===== src/rtl/instr_queue.sv =====
// Instruction queue between fetch and decode.
// A circular buffer of DEPTH entries, each holding {order, pc, inst}.
// Pops are answered one cycle later through a registered instr_data/pop_resp pair.
// Flush and reset both empty the queue and cancel any pop response.
module instr_queue #(
  parameter int unsigned DEPTH = 16
) (
  input  logic         clk,
  input  logic         rst,
  input  logic         push,
  input  logic [31:0]  push_inst,
  input  logic [31:0]  push_pc,
  input  logic [63:0]  push_order,
  output logic         full,
  input  logic         instr_q_pop,
  output logic [127:0] instr_data,
  output logic         pop_resp,
  input  logic         flush,
  output logic         empty
);

  localparam int unsigned AW = $clog2(DEPTH);
  localparam logic [AW:0] FULL_COUNT = (AW + 1)'(DEPTH);

  logic [127:0]  mem [DEPTH];
  logic [AW-1:0] head;
  logic [AW-1:0] tail;
  logic [AW:0]   count;
  logic          push_ok;
  logic          pop_ok;

  // Occupancy flags come straight from the count.  Full is judged before
  // any same-cycle pop, so a push against a full queue is always dropped.
  assign full    = (count == FULL_COUNT);
  assign empty   = (count == '0);
  assign push_ok = push && !full && !flush;
  assign pop_ok  = instr_q_pop && !empty && !flush;

  // Entry storage; contents are never cleared because count guards every read.
  always_ff @(posedge clk) begin
    if (!rst && push_ok) begin
      mem[tail] <= {push_order, push_pc, push_inst};
    end
  end

  // Pointers, occupancy and the registered pop response.
  always_ff @(posedge clk) begin
    if (rst) begin
      head       <= '0;
      tail       <= '0;
      count      <= '0;
      pop_resp   <= 1'b0;
      instr_data <= '0;
    end else if (flush) begin
      head     <= '0;
      tail     <= '0;
      count    <= '0;
      pop_resp <= 1'b0;
    end else begin
      pop_resp <= pop_ok;
      if (push_ok) begin
        tail <= tail + 1'b1;
      end
      if (pop_ok) begin
        head       <= head + 1'b1;
        instr_data <= mem[head];
      end
      case ({push_ok, pop_ok})
        2'b10:   count <= count + 1'b1;
        2'b01:   count <= count - 1'b1;
        default: count <= count;
      endcase
    end
  end

endmodule


===== config.mk =====
export PLATFORM = asap7
export DESIGN_NAME = instr_queue
export DESIGN_NICKNAME = d
export VERILOG_FILES = /design/src/rtl/instr_queue.sv
export SDC_FILE = /design/constraint.sdc
export NUM_CORES = 2
export LEC_CHECK = 0
export BUFFER_PORTS_ARGS = -buffer_cell BUFx2_ASAP7_75t_R
export CAP_MARGIN = 20
export CELL_PAD_IN_SITES_DETAIL_PLACEMENT = 0
export CELL_PAD_IN_SITES_GLOBAL_PLACEMENT = 2
export CORE_ASPECT_RATIO = 1.25
export CORE_UTILIZATION = 45
export CORNER = TC
export CTS_CLUSTER_SIZE = 16
export DETAILED_ROUTE_END_ITERATION = 10
export PLACE_DENSITY = 0.9
export SYNTH_ARGS = -nofsm -noshare
export SYNTH_HDL_FRONTEND = slang
export SYNTH_SLANG_ARGS = --single-unit

===== constraint.sdc =====
# times in ps, capacitances in fF
create_clock -name clk -period 685 [get_ports clk]
set_clock_uncertainty 5 [all_clocks]
set_input_delay 102.75 -clock clk [delete_from_list [all_inputs] [get_ports clk]]
set_output_delay 102.75 -clock clk [all_outputs]
set_load 10 [all_outputs]

; ---- Yosys cells after proc, flatten, opt, wreduce, memory -nomap -nowiden
; Memories as Yosys holds them, arrays and structs flattened. A register that Yosys moved wholly into a read port is not among the register bits.
; Index checks and enable logic that the tools add are counted.
[classes]
n_reduce_logical = 13
bitwise = 1
muxes = 3
n_eq_ne = 3
addsub = 4
[ops]
columns = cell, n
row1 = 5-bit case mux with 2 select lines, 1
row2 = "4-bit by 1-bit adder with 4-bit output, second input constant", 2
row3 = "5-bit by 1-bit adder with 5-bit output, second input constant", 1
row4 = "5-bit equality test, second input constant", 1
row5 = 1-bit logical AND, 5
row6 = 5-bit zero test, 1
row7 = "5-bit by 1-bit subtractor with 5-bit output, second input constant", 1
row8 = 1-bit zero test, 4
row9 = "2-bit by 1-bit equality test with 1-bit output, second input constant", 1
row10 = "2-bit equality test, second input constant", 1
row11 = 1-bit 2-to-1 mux, 2
row12 = 2-bit AND reduction, 1
row13 = 2-bit nonzero test, 1
row14 = 2-bit OR reduction, 1
row15 = 1-bit inverter, 1
[word_totals]
output_inout_bits = 131
mem_count = 1
input_bits = 133
mem_bits_rw = 2048
reg_bits = 14
[mem_list]
columns = memory, words, width, read_ports, rd_ports_with_merged_regs, wr, line
row1 = mem, 16, 128, 1, 1, 1, 25  ; logic [127:0] mem [DEPTH];

; ---- Logic depth before layout (Yosys ltp)
[depth]
ltp_word = 7
ltp_mapped = 13

; ---- Least setup slack after synthesis
; OpenSTA, ideal clock, no wires.
[synth_timing]
path_kind = register -> register
startpoint = reg count[3]
endpoint = reg count[3]
setup_slack_ps = 183.6
arrival_ps = 478.5
n_path_buf = 2
path_stages_with_launch = 14
setup_ps = 17.8
required_ps = 662.2
synth_period_minus_slack_ps = 501.4
path_cell_list = DFFHQNx1 AND4x2 NAND2x1 INVx2 NOR3x1 BUFx2 BUFx2 AND2x2 FAx1 INVx1 FAx1 AND3x1 OA21x2 OA21x2
[synth_via]
elab_chain_cells = 6
[synth_rtl]
columns = element, line
row1 = from (decl), 28  ; logic [AW:0] count;
row2 = from (signal assigned), 69  ; 2'b10: count <= count + 1'b1;
row3 = from (signal assigned), 70  ; 2'b01: count <= count - 1'b1;
row4 = from (signal assigned), 71  ; default: count <= count;
row5 = 5-bit zero test *, 35  ; assign empty = (count == '0);
row6 = named net empty, 19  ; output logic empty
row7 = 1-bit zero test *, 37  ; assign pop_ok = instr_q_pop && !empty && !flush;
row8 = 1-bit logical AND * (2 in a row), 37
row9 = 2-bit by 1-bit equality test with 1-bit output / 2-bit equality test (equally long branches), 68  ; case ({push_ok, pop_ok})
row10 = 5-bit case mux with 2 select lines / 2-bit nonzero test (equally long branches), -
; Mark *: on every way through the listed nets, which the timed path passes. The rest lies on a longest branch.
; A chain may end at the register's enable or synchronous reset.

==> flow_summary.toml <==
[outcome]
status = "finished, violations left"
violations = "max-slew violations"

[cts]
cts_root_buffer = "BUFx16f"
path_clk_slew_ps = 16
clock_latency_ps = 128
postCtsSetupBuffers = 0
cts_tree = "built"
cts.sink_count = 2190
clk_path_buf_depth = 4
htreeDepth = 4
cts_buffers = 163

[critical_path]
crit_fanout = 137
r2r_start = "head[1]"
path_class = "flip-flop to flip-flop"
r2r-end = "instr_data[97]"
worstPathArrival_ps = 616
cp_data_required_time_ps = 791
startpoint_type = "flip-flop"
ff2ff_setup_slack_ps = 175
r2r_cells = 5
end_kind = "flip-flop"

[grt]
grt_pass1_vias = 84200
overflow = 0
grt_usage_pct = 11.5
grt_pass1_wl_um = 49400
grt_start_max_net_pins = 172

[die]
num_rows = 232
dieArea_um2 = 3400
die_h_um = 64.9
chipWidth_um = 52.3
core_um2 = 3150
num_io_pins = 264
initial_core_util_pct = 45.3

[detailed_routing]
vias_per_cell = 8.31
dr.pass1.iters = 7
vias = 96100
drt_iter0_drc = 2499
drc_errors = 0
ant_nets = 0
wirelength_um = 33600
wl_per_cell_um = 2.91

[synth]
synthTopCellsByArea = "DFFHQNx1, NAND2x1, OA211x2"
syn_nets = 11300
synth-seq-cells = 2190
synthCells = 11100
syn-cell-area_um2 = 1430
ys_warn_count = 1
ys.flop_type = "DFFHQNx1"
synth-async-reset-ratio_pct = 0
syn_area_per_cell_um2 = 0.128
netlist.area_leader.share_pct = 44.8
ys_seq_area_share_pct = 44.8
yosysUniqueCellTypes = 30
synth_top_cell_by_area = "DFFHQNx1"

[flow_run]
maxCapViolCount = 0

[cells_and_area]
syn_to_final_growth_pct = 4.61
fin_cells = 11600
nNetsFinal = 11000
final.fill_count = 15300
multi_input_area_um2 = 655
seqCellArea_um2 = 639
drive_gt1_share_pct = 31.7
fin_util_pct = 47.3
antenna_cells = 0

[place]
gp_congestion = 0.552
hpwlAfterDp_um = 18600
port_buffers = 263
placed_cells_incl_taps = 11300

[hold_path]
hold_end = "mem[5][32]"
hp-class = "input port to flip-flop"
whs_path_depth = 2
hold_start = "push_pc[0]"

[sta]
max_freq_mhz = 1960
rsz0062_at_grt = "false"
period_needed_ps = 510
hold_viol_final = 0
tns_ps = 0
period_share_pct = 74.4
maxSlewHeadroom_pct = -8.76
setup_violations = 0
maxSlewViolCount = 109
worst_pin_slew_ps = 348

[power]
combPwrFrac_pct = 8.4
clockPowerShare_pct = 43.4
p_leak_nw = 1530
powerDensity_nw_per_um2 = 5780
pwr-share-seq_pct = 48.2
vdd_ir_drop_max_mv = 2.98
p_sw_share_pct = 21.1
p_int_mw = 6.80
switchingPower_mw = 1.82
[critical path: stages, from the launching register on]
cell and delay (ps):
DFFHQNx3 127, BUFx10 71, OA211x2 83, OA33x2 43, AO21x1 25, OA211x2 36
[routing by layer]
| layer | up-vias | global-route usage (%) | wire length (µm) | share of wire (%) |
|---|---|---|---|---|
| M6 | 0 | 0 | 0 | 0 |
| M4 | 472 | 2.42 | 3480 | 10 |
| M7 | - | 0 | 0 | 0 |
| M2 | 54000 | 28.8 | 13600 | 40 |
| M3 | 5392 | 23.2 | 15900 | 47 |
| M5 | 0 | 1.52 | 632 | 1.9 |
| M1 | 36200 | - | - | - |
[cell families (layout without fill, tap and decap cells)]
kind of cell | after synthesis | count (layout) | share of synthesized area (%)
adders and majority gates | 2 | 2 | 0.0286
AOI/OAI and AO/OA | 3595 | 3595 | 26.5
and+or+nand+nor | 3142 | 3142 | 19.3
buffers and inverters | 2202 | 1933 | 9.22
xor gates and xnor gates | 7 | 7 | 0.0788
DFF | 2190 | 2190 | 44.8
[metrics by stage]
step           setup WS [ps]  hold slack, ps  power, mW  instance area [µm²]
2_1_floorplan            184            58.6       4.87                 1430
3_3_place_gp             201            59.8       4.96                 1410
3_5_place_dp             192            59.7       4.97                 1410
4_1_cts                  207           0.564       8.65                 1490
5_1_grt                  183            14.5       8.81                 1490
6_report                 175            25.3       8.62                 1490
[registers in the layout, indices dropped and copies added, names as in the netlist]
name        flops
pop_resp        1
instr_data    128
count           5
mem          2048
head            4
tail            4
[repair_timing]
action,in CTS,in global routing
endpoints found under the hold margin,1502,0
resized for setup,0,0
hold buffers,121,0
[cell usage in the layout, fill, tap and decap left out, types with 4 or more instances in the layout]
cell type	count
OR4x1	5
AND4x1	4
INVx1	1169
NAND2x1	2061
NOR2x1	807
OA211x2	1154
AO21x1	1153
BUFx10	21
BUFx2	392
BUFx24	153
INVx8	5
BUFx16f	17
BUFx3	98
BUFx6f	72
OA21x2	1027
XNOR2x2	7
DFFHQNx1	2187
AND2x2	231
OA33x2	256
AND3x1	8
OR3x1	15
[how the worst max path moves through the flow]
stage,from,endpoint,depth (start not counted)
floorplan,count[3],count[3],13
finish,head[1],instr_data[97],5
detailed placement,push,mem[9][34],7
global placement,push,mem[13][69],7
global route,head[2],instr_data[35],6
CTS,head[2],instr_data[35],6
[power by group through the flow]
| stage | logic [mW] | registers [mW] | clock network [mW] |
|---|---|---|---|
| 3_5_place_dp | 0.707 | 4.26 | 0 |
| 6_report | 0.725 | 4.16 | 3.74 |
| 3_3_place_gp | 0.703 | 4.26 | 0 |
| 4_1_cts | 0.726 | 4.16 | 3.77 |
| 5_1_grt | 0.760 | 4.16 | 3.89 |
| 2_1_floorplan | 0.619 | 4.25 | 0 |
[synth_stat cells (2+ instances only)]
library cell,number
DFFHQNx1,2190
NAND2x1,2061
INVx1,1172
OA211x2,1154
AO21x1,1153
OA21x2,1027
NOR2x1,807
BUFx2,784
OA33x2,256
AND2x2,231
BUFx3,200
BUFx4f,40
OR3x1,15
AND3x1,8
XNOR2x2,7
BUFx6f,5
OR4x1,5
AND4x1,4
AND5x1,3
NOR3x1,3
OR2x2,3
FAx1,2
[final cells by class]
| type | instances | area share [%] |
|---|---|---|
| sequential | 2190 | 42.8 |
| timing repair buffer | 578 | 3.55 |
| clock inverter | 7 | 0.0606 |
| clock buffer | 175 | 4.79 |
| multi-input combinational | 6746 | 43.9 |
| inverter | 1173 | 3.45 |
| tap | 698 | 1.37 |
No activity file was read; power rests on OpenSTA's default activity.
